--- config.mk ---
export PLATFORM = ihp-sg13g2
export DESIGN_NAME = id_ex_pipe_reg_flat
export DESIGN_NICKNAME = d
export VERILOG_FILES = /design/src/rtl/id_ex_pipe_reg_if.sv /design/src/rtl/id_ex_pipe_reg.sv /design/src/flat_wrapper.sv
export SDC_FILE = /design/constraint.sdc
export NUM_CORES = 1
export LEC_CHECK = 0
export BUFFER_PORTS_ARGS = -buffer_cell sg13g2_buf_4
export CORE_ASPECT_RATIO = 1.1
export CORE_MARGIN = 20
export CORE_UTILIZATION = 50
export DETAILED_ROUTE_END_ITERATION = 8
export GPL_ROUTABILITY_DRIVEN = 0
export PLACE_DENSITY = 0.84
export SYNTH_ARGS = -nofsm -noshare
export SYNTH_HDL_FRONTEND = slang
export SYNTH_SLANG_ARGS = --single-unit
--- constraint.sdc ---
create_clock -name REG_CLOCK -period 3.2 [get_ports REG_CLOCK]
set_input_delay 0.96 -clock REG_CLOCK [delete_from_list [all_inputs] [get_ports REG_CLOCK]]
set_output_delay 0.96 -clock REG_CLOCK [all_outputs]
set_load 0.01 [all_outputs]
--- src/rtl/id_ex_pipe_reg_if.sv ---
// Valid/ready stream channel carrying one ID/EX entry (payload + control).
//   valid : entry present (master -> slave)
//   ready : entry accepted (slave -> master)
//   data  : DATA_W-bit decode payload
//   ctrl  : CTRL_W-bit control bits {regWrite, memWrite, memRead2}
// master drives valid/data/ctrl; slave drives ready.
interface id_ex_pipe_reg_if #(
    parameter int unsigned DATA_W = 288,
    parameter int unsigned CTRL_W = 3
);
    logic              valid;
    logic              ready;
    logic [DATA_W-1:0] data;
    logic [CTRL_W-1:0] ctrl;

    modport master (output valid, output data, output ctrl, input ready);
    modport slave  (input valid, input data, input ctrl, output ready);
endinterface

--- src/rtl/id_ex_pipe_reg.sv ---
// ID/EX pipeline register with optional skid slot, hazard bubble insertion,
// flush and a saturating bubble counter.
// Optional feature macro: ID_EX_SKID_EN (adds the skid register).
// Ports:
//   REG_CLOCK    : clock, all state on rising edge
//   REG_RESET_N  : asynchronous active-low reset
//   in_if        : upstream channel (IN_VALID/IN_READY/IN_DATA/IN_CTRL)
//   out_if       : downstream channel (OUT_VALID/OUT_READY/OUT_DATA/OUT_CTRL)
//   BUBBLE       : stall upstream and insert a NOP entry
//   FLUSH        : squash all held entries (highest priority)
//   OCCUPANCY    : number of held entries
//   BUBBLE_CNT   : saturating count of bubbles inserted since reset
module id_ex_pipe_reg #(
    parameter int unsigned DATA_W = 288,
    parameter int unsigned CTRL_W = 3,
    parameter int unsigned CNT_W  = 16
) (
    input  logic                    REG_CLOCK,
    input  logic                    REG_RESET_N,
    id_ex_pipe_reg_if.slave         in_if,
    id_ex_pipe_reg_if.master        out_if,
    input  logic                    BUBBLE,
    input  logic                    FLUSH,
    output logic [1:0]              OCCUPANCY,
    output logic [CNT_W-1:0]        BUBBLE_CNT
);

    localparam logic [CNT_W-1:0] CntMax = '1;

    logic              head_valid_q, head_valid_d;
    logic [DATA_W-1:0] head_data_q,  head_data_d;
    logic [CTRL_W-1:0] head_ctrl_q,  head_ctrl_d;
    logic [CNT_W-1:0]  cnt_q,        cnt_d;
    // Low while in reset, so the stage never advertises ready during reset.
    logic              alive_q;

    logic in_ready_c;
    logic drain;
    logic head_free;
    logic accept;

`ifdef ID_EX_SKID_EN
    logic              skid_valid_q, skid_valid_d;
    logic [DATA_W-1:0] skid_data_q,  skid_data_d;
    logic [CTRL_W-1:0] skid_ctrl_q,  skid_ctrl_d;

    // Ready depends only on registered state, breaking the OUT_READY path.
    assign in_ready_c = alive_q & ~skid_valid_q & ~BUBBLE;
    assign OCCUPANCY  = 2'(head_valid_q) + 2'(skid_valid_q);
`else
    assign in_ready_c = alive_q & (~head_valid_q | out_if.ready) & ~BUBBLE;
    assign OCCUPANCY  = 2'(head_valid_q);
`endif

    assign drain     = head_valid_q & out_if.ready;
    assign head_free = ~head_valid_q | drain;
    assign accept    = in_if.valid & in_ready_c;

    assign in_if.ready  = in_ready_c;
    assign out_if.valid = head_valid_q;
    assign out_if.data  = head_data_q;
    assign out_if.ctrl  = head_ctrl_q;
    assign BUBBLE_CNT   = cnt_q;

    // Next-state: flush > skid promotion > head load (bubble/entry) > skid load.
    // Head payload is zeroed whenever head goes empty, keeping OUT_* zero when invalid.
    always_comb begin
        head_valid_d = head_valid_q;
        head_data_d  = head_data_q;
        head_ctrl_d  = head_ctrl_q;
        cnt_d        = cnt_q;
`ifdef ID_EX_SKID_EN
        skid_valid_d = skid_valid_q;
        skid_data_d  = skid_data_q;
        skid_ctrl_d  = skid_ctrl_q;
`endif
        if (FLUSH) begin
            head_valid_d = 1'b0;
            head_data_d  = '0;
            head_ctrl_d  = '0;
`ifdef ID_EX_SKID_EN
            skid_valid_d = 1'b0;
            skid_data_d  = '0;
            skid_ctrl_d  = '0;
`endif
        end
`ifdef ID_EX_SKID_EN
        else if (drain && skid_valid_q) begin
            head_valid_d = 1'b1;
            head_data_d  = skid_data_q;
            head_ctrl_d  = skid_ctrl_q;
            skid_valid_d = 1'b0;
            skid_data_d  = '0;
            skid_ctrl_d  = '0;
        end
`endif
        else if (head_free) begin
            if (BUBBLE) begin
                head_valid_d = 1'b1;
                head_data_d  = '0;
                head_ctrl_d  = '0;
                if (cnt_q != CntMax) begin
                    cnt_d = cnt_q + CNT_W'(1);
                end
            end else if (accept) begin
                head_valid_d = 1'b1;
                head_data_d  = in_if.data;
                head_ctrl_d  = in_if.ctrl;
            end else begin
                head_valid_d = 1'b0;
                head_data_d  = '0;
                head_ctrl_d  = '0;
            end
        end
`ifdef ID_EX_SKID_EN
        else if (accept) begin
            skid_valid_d = 1'b1;
            skid_data_d  = in_if.data;
            skid_ctrl_d  = in_if.ctrl;
        end
`endif
    end

    // State registers.
    always_ff @(posedge REG_CLOCK or negedge REG_RESET_N) begin
        if (!REG_RESET_N) begin
            alive_q      <= 1'b0;
            head_valid_q <= 1'b0;
            head_data_q  <= '0;
            head_ctrl_q  <= '0;
            cnt_q        <= '0;
`ifdef ID_EX_SKID_EN
            skid_valid_q <= 1'b0;
            skid_data_q  <= '0;
            skid_ctrl_q  <= '0;
`endif
        end else begin
            alive_q      <= 1'b1;
            head_valid_q <= head_valid_d;
            head_data_q  <= head_data_d;
            head_ctrl_q  <= head_ctrl_d;
            cnt_q        <= cnt_d;
`ifdef ID_EX_SKID_EN
            skid_valid_q <= skid_valid_d;
            skid_data_q  <= skid_data_d;
            skid_ctrl_q  <= skid_ctrl_d;
`endif
        end
    end

endmodule

--- src/flat_wrapper.sv ---
// flat-port wrapper written by rule: the top's interface ports become plain ports
module id_ex_pipe_reg_flat 
#(
    parameter int unsigned DATA_W = 288,
    parameter int unsigned CTRL_W = 3,
    parameter int unsigned CNT_W  = 16
)
  (REG_CLOCK, REG_RESET_N, BUBBLE, FLUSH, OCCUPANCY, BUBBLE_CNT, in_if_valid, in_if_data, in_if_ctrl, in_if_ready, out_if_valid, out_if_data, out_if_ctrl, out_if_ready);
  id_ex_pipe_reg_if #(.DATA_W(DATA_W), .CTRL_W(CTRL_W)) in_if_i ();
  id_ex_pipe_reg_if #(.DATA_W(DATA_W), .CTRL_W(CTRL_W)) out_if_i ();
  input  logic REG_CLOCK;
  input  logic REG_RESET_N;
  input  logic BUBBLE;
  input  logic FLUSH;
  output logic [1:0] OCCUPANCY;
  output logic [CNT_W-1:0] BUBBLE_CNT;
  input wire logic [$bits(in_if_i.valid)-1:0] in_if_valid;
  input wire logic [$bits(in_if_i.data)-1:0] in_if_data;
  input wire logic [$bits(in_if_i.ctrl)-1:0] in_if_ctrl;
  output wire logic [$bits(in_if_i.ready)-1:0] in_if_ready;
  output wire logic [$bits(out_if_i.valid)-1:0] out_if_valid;
  output wire logic [$bits(out_if_i.data)-1:0] out_if_data;
  output wire logic [$bits(out_if_i.ctrl)-1:0] out_if_ctrl;
  input wire logic [$bits(out_if_i.ready)-1:0] out_if_ready;
  assign in_if_i.valid = in_if_valid;
  assign in_if_i.data = in_if_data;
  assign in_if_i.ctrl = in_if_ctrl;
  assign in_if_ready = in_if_i.ready;
  assign out_if_valid = out_if_i.valid;
  assign out_if_data = out_if_i.data;
  assign out_if_ctrl = out_if_i.ctrl;
  assign out_if_i.ready = out_if_ready;
  id_ex_pipe_reg #(.DATA_W(DATA_W), .CTRL_W(CTRL_W), .CNT_W(CNT_W)) u_core (.REG_CLOCK(REG_CLOCK), .REG_RESET_N(REG_RESET_N), .in_if(in_if_i), .out_if(out_if_i), .BUBBLE(BUBBLE), .FLUSH(FLUSH), .OCCUPANCY(OCCUPANCY), .BUBBLE_CNT(BUBBLE_CNT));
endmodule
Yosys cells after proc, flatten, opt, wreduce, memory -nomap -nowiden
Index checks and enable logic that the tools add are counted.

storage, ports and cells
  input port bits = 297
  output and inout bits = 311
  flip-flop bits (word level) = 309
  word-level logic and storage cells = 30

operators by class
  muxes and demuxes = 12
  reduce and logical (&&, ||, !) cells = 2
  $add $sub $neg = 1
  eq/ne operators = 1
  bitwise operators = 9

operator list
  kind                   number
  $mux 288               4
  $add 16x1->16 const B  1
  $ne 16x16->1 const B   1
  $mux 3                 4
  $and 1x1->1            4
  $mux 1                 4
  $reduce_and 4->1       1
  $not 1->1              3
  $or 1x1->1             2
  $reduce_bool 2->1      1

Logic depth before layout (Yosys ltp)
Gate-level depths: netlist (run 1).

  depth after elaboration = 9
  gate-level depth with buffers = 8
  gate-level depth less buffers = 4

Worst setup path after synthesis (run 1)
OpenSTA, ideal clock, no wires.

  kind = in2out
  from = in out_if_ready
  to = out in_if_ready
  data arrival time = 1217 ps
  stages = 3
  slack = 1023 ps
  required time = 2240 ps
  path buffers = 1
  path through = nand2b_1 buf_4 and2_1

between the ends
  word-level cells in the longest chain between the ends = 3

ends and longest elaborated chain
  element                   RTL line              source
  start, declared           flat_wrapper.sv:24    input wire logic [$bits(out_if_i.ready)-1:0] out_if_ready;
  $or 1x1->1                id_ex_pipe_reg.sv:51  assign in_ready_c = alive_q & (~head_valid_q | out_if.ready) & ~BUBBLE;
  $and 1x1->1 (2 in a row)  id_ex_pipe_reg.sv:51
  end, declared             flat_wrapper.sv:20    output wire logic [$bits(in_if_i.ready)-1:0] in_if_ready;

Every way passes these cells.

Worst setup path after layout (run 1)
Same ends and word-level chain as after synthesis.

==> results.yml, run 1 <==
status:
  outcome: "finished clean"
final_layout:
  diodes: 0
  fillers: 1800
  drive_above_1_share_pct: 38.00
  final_nets: 2068
  syn_to_final_growth_pct: 44.93
setup_path:
  cp_cell_sequence: "buf_4 > nand2b_1 > and2_1 > buf_4"
  crit_slowest_cell: "nand2b_1"
  path_delay_family: "simple AND/OR/NAND/NOR gates"
  crit_type: "in2out"
  ff2ff_path_depth: 8
  arrival_ns: 1.42
  r2r_start: "u_core.out_if.valid"
  critPathRequiredTime_ns: 2.24
  cp-end-kind: "primary output"
  cp.buffers_inverters: 2
  rrSetupSlack_ns: 1.40
  reg2reg_to: "u_core.out_if.data[144]"
  max_stage_delay_ns: 0.19
  cpMostUsedCell: "buf_4"
  crit_fanout: 7
  start_kind: "primary input"
logic_synthesis:
  synth_xor_area_share_pct: 0.3073
  muxShareOfSynthArea_pct: 0.3841
  postSynthAreaPerCell_um2: 22.95
  synth_area_um2: 23620
  synthCells: 1029
  synth_comb_area_leader: "compound AO/OA/AOI/OAI gates"
  synth_cell_type_count: 30
  synth-simple-area-share_pct: 12.99
  synth_area_leader_cell: "dfrbpq_1"
  synth_seq_cells: 309
  synth-seq-area-share_pct: 64.10
  yosysTopAreaCellShare_pct: 64.10
  yosysWarnings: 1
  synth_compound_area_share_pct: 16.06
  syn-num-nets: 1326
  synth_area_leaders: "dfrbpq_1 (64%), a21o_1 (16%), and2_1 (11%)"
  synth_ff_type: "dfrbpq_1"
detailed_routing:
  vias: 10420
  drtIter0Drc: 420
  first_pass_iters: 4
  vias_per_cell: 5.881
  ant_nets: 0
  drcViolationCount: 0
  post_drt_wl_per_cell_um: 38.27
  wl_um: 67780
worst_hold_path:
  hold_class: "reg2reg"
  holdPathEnd: "u_core.BUBBLE_CNT[15]"
  holdCritStartpoint: "u_core.BUBBLE_CNT[15]"
  min_path_cells: 1
placement:
  dp_slack_ns: 0.5947
  io_buffers: 606
  dp_hpwl_um: 55190
power:
  cellInternalPower_mw: 7.719
  irDropWorstVdd_mv: 3.900
  p_switching_mw: 1.374
  swShare_pct: 15.11
  pwr-share-clk_pct: 34.5
  combPwrFrac_pct: 6.1
  seq_power_share_pct: 59.4
  power_density_nw_per_um2: 265.7
  p_leak_nw: 1107
sta:
  report.final.slew_viol_count: 0
  fmax_mhz: 420.2
  clock_skew_ns: 0.007292
  period_minus_slack_ns: 2.380
  finalSetupViolCount: 0
  rsz0062_at_grt: "no"
  tightest_slew_ns: 0.4126
  fin_ws_ns: 0.8203
  timing_hold_violations_final: 0
  drv_fanout: 0
  tns_ns: 0
  finalCritPeriodShare_pct: 74.37
  relSlewSlack_pct: 83.55
floorplan:
  fp.dieArea_um2: 66240
  core_area_um2: 46140
  die_height_um: 267.9
  die_w_um: 247.2
  row_count: 59
  start_util_pct: 51.19
  io_pins: 608
  taps: 0
global_route:
  antenna_found_initial: 0
  grt_pass1_wl_um: 96330
  grt.total_usage_pct: 13.07
  grt_max_degree: 9
  grt_overflow_total: 0
  grt_pass1_vias: 11060
cts:
  cts_tree: "done"
  clk_pin_slew_ns: 0.02
  cts_setup_buffers: 0
  cts_resized: 0
  cts_max_path_buffers: 3
  cts_max_level: 3
  clk_root_buffer_cell: "buf_8"
  ctsHoldBuffers: 0
  clock_latency_ns: 0.30
  cts_buffers: 48
  numClockSinks: 309
run:
  drv_cap: 0
## synth_stat cells (2+ instances only)
library cell,n
nor2_1,5
nor3_1,2
buf_1,3
nor2b_1,2
buf_2,3
inv_1,3
nand2_1,3
nand2b_1,2
and2_1,296
mux2_1,5
and3_1,4
dfrbpq_1,309
nor4_2,2
buf_8,34
buf_4,30
buf_16,3
a21oi_1,7
nand4_1,3
a21o_1,293
xor2_1,3
nand3_1,4
and4_1,4
xnor2_1,2
## power groups by stage
stage / clock, mW / sequential [mW] / combinational [mW]
6_report: 3.13 / 5.40 / 0.557
5_1_grt: 3.27 / 5.41 / 0.591
4_1_cts: 3.15 / 5.40 / 0.558
3_5_place_dp: 0 / 5.45 / 0.550
3_3_place_gp: 0 / 5.44 / 0.539
2_1_floorplan: 0 / 5.45 / 0.131
## final cells by class
| class | instances | area [um^2] | area share, % |
|---|---|---|---|
| inverter | 3 | 16.33 | 0.04771 |
| multi-input combinational | 642 | 7025 | 20.53 |
| tie | 2 | 14.52 | 0.04241 |
| sequential | 309 | 15140 | 44.23 |
| timing repair buffer | 765 | 9983 | 29.17 |
| clock buffer | 50 | 2050 | 5.990 |
## per-layer routing
metal	track usage [%]	vias up	wire, um
Metal5	0	-	109
Metal4	0.2680	4	1162
Metal3	20.90	160	30730
Metal2	32.35	5048	35770
Metal1	-	5203	-
## through the flow
stage	cell area (um^2)	std cells	total power [mW]	util (%)	hold slack, ns
2_1_floorplan	23620	1029	5.584	-	0.2955
3_3_place_gp	32180	1721	5.981	69.74	0.2911
3_5_place_dp	32180	1721	5.995	69.74	0.3145
4_1_cts	34230	1771	9.107	74.18	0.3231
5_1_grt	34230	1771	9.274	74.18	0.3352
6_report	34230	1771	9.095	74.18	0.3211
## registers in the layout (all words and copies together) (netlist names)
| register | flops |
|---|---|
| u_core.alive_q | 1 |
| u_core.out_if.data | 288 |
| u_core.out_if.ctrl | 3 |
| u_core.out_if.valid | 1 |
| u_core.BUBBLE_CNT | 16 |
## how the worst max path moves through the flow
stage / startpoint / cells past startpoint / to / slack (ns)
floorplan: out_if_ready / 3 / in_if_ready / 1.02
global placement: out_if_ready / 9 / u_core.out_if.data[42] / 0.66
detailed placement: out_if_ready / 9 / u_core.out_if.data[37] / 0.59
CTS: out_if_ready / 4 / in_if_ready / 0.82
global route: out_if_ready / 9 / u_core.out_if.data[92] / 0.78
finish: out_if_ready / 4 / in_if_ready / 0.82
## logic make-up (layout without fill, tap and decap cells)
kind of cell,count (synthesis),after routing
multiplexers,5,5
AND/OR/NAND/NOR,331,331
XOR/XNOR,5,5
AO/OA/AOI/OAI,301,301
flip-flops,309,309
other,2,2
buffers and inverters,76,818
## cells in the final DEF (no fill, tap or decap), drive strengths merged, types with 5 or more instances in the layout
master / instances
a21oi: 7
nor2: 5
and2: 296
a21o: 293
buf: 815
mux2: 5
dfrbpq: 309
(Power assumes the default switching activity.)
==> run 2: changes to the inputs <==
- CORE_UTILIZATION: 50 -> 49
- PLACE_DENSITY: 0.84 -> 0.82
- clock period: 3.2 -> 2.36 ns (I/O delays scaled with it)
==> run 2 against run 1 <==
Compared with the run above:
- combinational power rose by 37%
- critical path depth did not move
- final cell count increased by 1.0%
- critical path type unchanged
- global-route usage shrank 0.32 points
- clock skew up 0.0017 ns
- count of clock-buffer cells in the layout is the same
- power is 36% higher
- wire length is 0.79% lower
- sequential power up 36%
- cell area up 0.45%
- sequential share of layout area down 0.20 points
- critical endpoint unchanged
==> results.yml, run 2 (synthesis results as in run 1) <==
sta:
  report.final.slew_viol_count: 0
  fin_hold_ws_ns: 0.3043
  finalSetupViolCount: 0
  fmax_mhz: 527.2
  rsz0062_at_grt: "no"
  fin_ws_ns: 0.4632
  timing_hold_violations_final: 0
  finalCritPeriodShare_pct: 80.37
  tightest_slew_ns: 0.4195
  tns_ns: 0
  clock_skew_ns: 0.009026
  relSlewSlack_pct: 83.27
  drv_fanout: 0
  period_minus_slack_ns: 1.897
placement:
  dp_slack_ns: 0.2665
  placed_area_um2: 32330
  dp_hpwl_um: 55610
  io_buffers: 606
cts:
  cts_tree: "done"
  cts_resized: 0
  clock_latency_ns: 0.31
  cts_max_level: 3
  clk_root_buffer_cell: "buf_8"
  clk_pin_slew_ns: 0.03
  ctsHoldBuffers: 0
  numClockSinks: 309
  cts_setup_buffers: 0
  cts_max_path_buffers: 3
  cts_buffers: 48
detailed_routing:
  first_pass_iters: 4
  vias_per_cell: 5.826
  drcViolationCount: 0
  wl_um: 67240
  ant_nets: 0
  drtIter0Drc: 552
  post_drt_wl_per_cell_um: 37.59
  vias: 10420
setup_path:
  cp_cell_sequence: "buf_4 > nand2b_1 > and2_1 > buf_4"
  start_kind: "primary input"
  crit_type: "in2out"
  crit_slowest_cell: "nand2b_1"
  rrSetupSlack_ns: 0.80
  arrival_ns: 1.19
  cp-end-kind: "primary output"
  cpMostUsedCell: "buf_4"
  critPathRequiredTime_ns: 1.65
  crit_fanout: 7
  max_stage_delay_ns: 0.20
final_layout:
  final_nets: 2086
  syn_to_final_growth_pct: 45.57
  drive_above_1_share_pct: 37.56
  layout_commonest_cell: "buf_4"
  fillers: 1947
  layout_common_cells: "buf_4 (607), dfrbpq_1 (309), and2_1 (296), a21o_1 (293), buf_1 (166)"
  diodes: 0
  largest_reg_flops: 288
  final_area_um2: 34380
global_route:
  antenna_found_initial: 0
  grt_max_degree: 9
  grt.total_usage_pct: 12.76
  grt_pass1_vias: 11060
  grt_overflow_total: 0
  grt_pass1_wl_um: 95020
floorplan:
  taps: 0
  die_w_um: 249.3
  start_util_pct: 49.87
  io_pins: 608
  die_height_um: 270.3
  row_count: 60
  fp.dieArea_um2: 67380
  core_area_um2: 47360
power:
  irDropWorstVdd_mv: 7.581
  p_total_mw: 12.36
  p_leak_nw: 1155
  power_density_nw_per_um2: 359.5
run:
  drv_cap: 0
status:
  outcome: "finished clean"
worst_hold_path:
  hold_class: "reg2reg"
==> run 2: changes by cell type in the layout (fill, tap and decap cells not counted) <==
cell / before / now
buf_8: 10 / 12
buf_4: 608 / 607
buf_1: 147 / 166
buf_2: 10 / 8
==> run 2: metal layers <==
| metal | up-vias | part of all wire, % | track usage (%) | wire length (um) |
|---|---|---|---|---|
| Metal3 | 171 | 45 | 20.23 | 30450 |
| Metal2 | 5011 | 52 | 31.69 | 35180 |
| Metal5 | - | 0 | 0 | 0 |
| Metal4 | 0 | 2.4 | 0.3368 | 1613 |
| Metal1 | 5241 | - | - | - |
==> run 2: report_power, final <==
| part | internal (mW) | switching [mW] | total [mW] |
|---|---|---|---|
| registers | 7.26 | 0.0643 | 7.32 |
| logic | 0.446 | 0.314 | 0.761 |
| clock network | 2.77 | 1.51 | 4.28 |
| total | 10.5 | 1.89 | 12.4 |
==> run 2: layout make-up <==
type / count / area, um^2 / area share (%)
repair buffers: 783 / 10140 / 29.48
tie cells: 2 / 14.52 / 0.04222
multi-input cells: 642 / 7025 / 20.43
flip-flops and latches: 309 / 15140 / 44.03
clock buffers: 50 / 2050 / 5.964
inverters: 3 / 16.33 / 0.04750
==> run 2: critical path: cells and delay by family <==
family                 cells  cell delay (ns)
buffers and inverters      2             0.15
and+or+nand+nor            2             0.33
==> run 2: stage by stage <==
stage	utilization, %	cells
after global routing	72.60	1789
final	72.60	1789
after global placement	68.27	1739
after CTS	72.60	1789
after detailed placement	68.27	1739
after floorplan	-	1029
==> run 2: path summary, 6_finish.rpt <==
kind                                        from                 endpoint  cells after the start
hold reg to reg            u_core.BUBBLE_CNT[12]    u_core.BUBBLE_CNT[12]                      1
min in group asynchronous            REG_RESET_N   u_core.out_if.data[80]                      1
setup / recovery                    out_if_ready              in_if_ready                      4
setup reg to reg             u_core.out_if.valid  u_core.out_if.data[106]                      7
max in group asynchronous            REG_RESET_N   u_core.out_if.data[57]                      4
hold / removal             u_core.BUBBLE_CNT[12]    u_core.BUBBLE_CNT[12]                      1
==> run 3: changes to the inputs <==
- clock period: 2.36 -> 1.8 ns (I/O delays scaled with it)
==> run 3 against run 2 <==
Compared with the run above:
- critical path depth is the same
- worst hold slack got worse by 0.0052 ns
- final cell count increased by 0.50%
- register-to-register slack worse by 0.28 ns
- utilization rose by 0.82 points
- sequential share of layout area decreased by 0.49 points
- critical endpoint unchanged
- highest routed layer unchanged
==> results.yml, run 3 (synthesis results as in run 1) <==
setup_path:
  max_stage_delay_ns: 0.11
  crit_fanout: 3
  cp_cell_sequence: "buf_4 > nand2b_1 > and2_1 > buf_4"
  cp.buffers_inverters: 2
  start_kind: "primary input"
  arrival_ns: 0.90
  cpMostUsedCell: "buf_4"
  critPathRequiredTime_ns: 1.26
  path_delay_family: "simple AND/OR/NAND/NOR gates"
  crit_slowest_cell: "and2_1"
  cp-end-kind: "primary output"
  crit_type: "in2out"
power:
  irDropWorstVdd_mv: 9.286
  p_leak_nw: 1159
  power_density_nw_per_um2: 466.6
placement:
  dp.cells: 1748
  dp_slack_ns: 0.1221
  dp_hpwl_um: 55900
  io_buffers: 606
final_layout:
  layout_common_cells: "buf_4 (612), dfrbpq_1 (309), and2_1 (296), a21o_1 (293), buf_1 (133)"
  diodes: 0
  seq_area_um2: 15140
  largest_reg_flops: 288
  final_nets: 2095
  final_cells: 1798
  multi_input_area_um2: 7025
  fillers: 1878
  syn_to_final_growth_pct: 47.21
  drive_above_1_share_pct: 39.71
  layout_commonest_cell: "buf_4"
floorplan:
  row_count: 60
  io_pins: 608
  core_area_um2: 47360
  start_util_pct: 49.87
  fp.dieArea_um2: 67380
  die_w_um: 249.3
  die_height_um: 270.3
  taps: 0
cts:
  clk_root_buffer_cell: "buf_8"
  numClockSinks: 309
  cts_setup_buffers: 0
  clock_latency_ns: 0.31
  ctsHoldBuffers: 0
  cts_resized: 0
  clk_pin_slew_ns: 0.02
  cts_max_level: 3
  cts_tree: "done"
  cts_buffers: 48
  cts_max_path_buffers: 3
sta:
  tns_ns: 0
  rsz0062_at_grt: "no"
  tightest_slew_ns: 0.2563
  fin_ws_ns: 0.3645
  timing_hold_violations_final: 0
  report.final.slew_viol_count: 0
  drv_fanout: 0
  period_minus_slack_ns: 1.435
  clock_skew_ns: 0.01043
  finalCritPeriodShare_pct: 79.75
  relSlewSlack_pct: 89.78
  fmax_mhz: 696.6
  finalSetupViolCount: 0
detailed_routing:
  wl_um: 67790
  first_pass_iters: 4
  post_drt_wl_per_cell_um: 37.71
  vias: 10510
  drcViolationCount: 0
  drtIter0Drc: 566
  ant_nets: 0
  vias_per_cell: 5.844
run:
  drv_cap: 0
global_route:
  antenna_found_initial: 0
  grt_pass1_wl_um: 96110
  grt_pass1_vias: 11290
  grt_overflow_total: 0
  grt_max_degree: 9
  grt.total_usage_pct: 12.86
status:
  outcome: "finished clean"
worst_hold_path:
  hold_class: "reg2reg"
run 3: changes by cell type in the layout (fill, tap and decap cells not counted):
cell / before / now
buf_1: 166 / 133
buf_4: 607 / 612
buf_8: 12 / 27
buf_2: 8 / 30
run 3: path summary, 6_finish.rpt:
kind	startpoint	endpoint	slack (ns)	cells after the start
worst min register to register	u_core.BUBBLE_CNT[2]	u_core.BUBBLE_CNT[2]	0.30	2
worst max-delay path	out_if_ready	in_if_ready	0.36	4
worst min-delay path	u_core.BUBBLE_CNT[2]	u_core.BUBBLE_CNT[2]	0.30	2
max in group asynchronous	REG_RESET_N	u_core.out_if.data[166]	0.80	4
worst max register to register	u_core.out_if.valid	u_core.out_if.data[56]	0.52	7
min in group asynchronous	REG_RESET_N	u_core.out_if.data[195]	0.48	1
run 3: cell type report:
cell class,count,area share (%)
Sequential cell,309,43.54
Timing Repair Buffer,792,30.26
Multi-Input combinational cell,642,20.21
Clock buffer,50,5.897
Inverter,3,0.04697
Tie cell,2,0.04175
run 3: report_power, final:
part | total, mW | internal (mW) | switching, mW
registers | 9.60 | 9.52 | 0.0837
clock network | 5.59 | 3.63 | 1.97
logic | 1.03 | 0.613 | 0.414
run 3: metal layers:
layer / up-vias / routed length [um] / track usage, %
Metal5: - / 0 / 0
Metal4: 0 / 1707 / 0.1295
Metal3: 217 / 30700 / 20.43
Metal2: 5051 / 35390 / 32.12
Metal1: 5239 / - / -
run 3: tightest hold or removal path: stages (launching register included):
cell and delay, ns:
dfrbpq_1 0.18, a21oi_1 0.05, a21oi_1 0.03
run 3: through the flow:
stage,cell area [um^2],util (%),hold slack [ns],total power [mW]
after global routing,34770,73.41,0.3162,16.53
after detailed placement,32720,69.08,0.2972,10.70
after global placement,32720,69.08,0.3005,10.68
final,34770,73.41,0.2991,16.22
after floorplan,23620,-,0.2955,9.926
after CTS,34770,73.41,0.3007,16.24
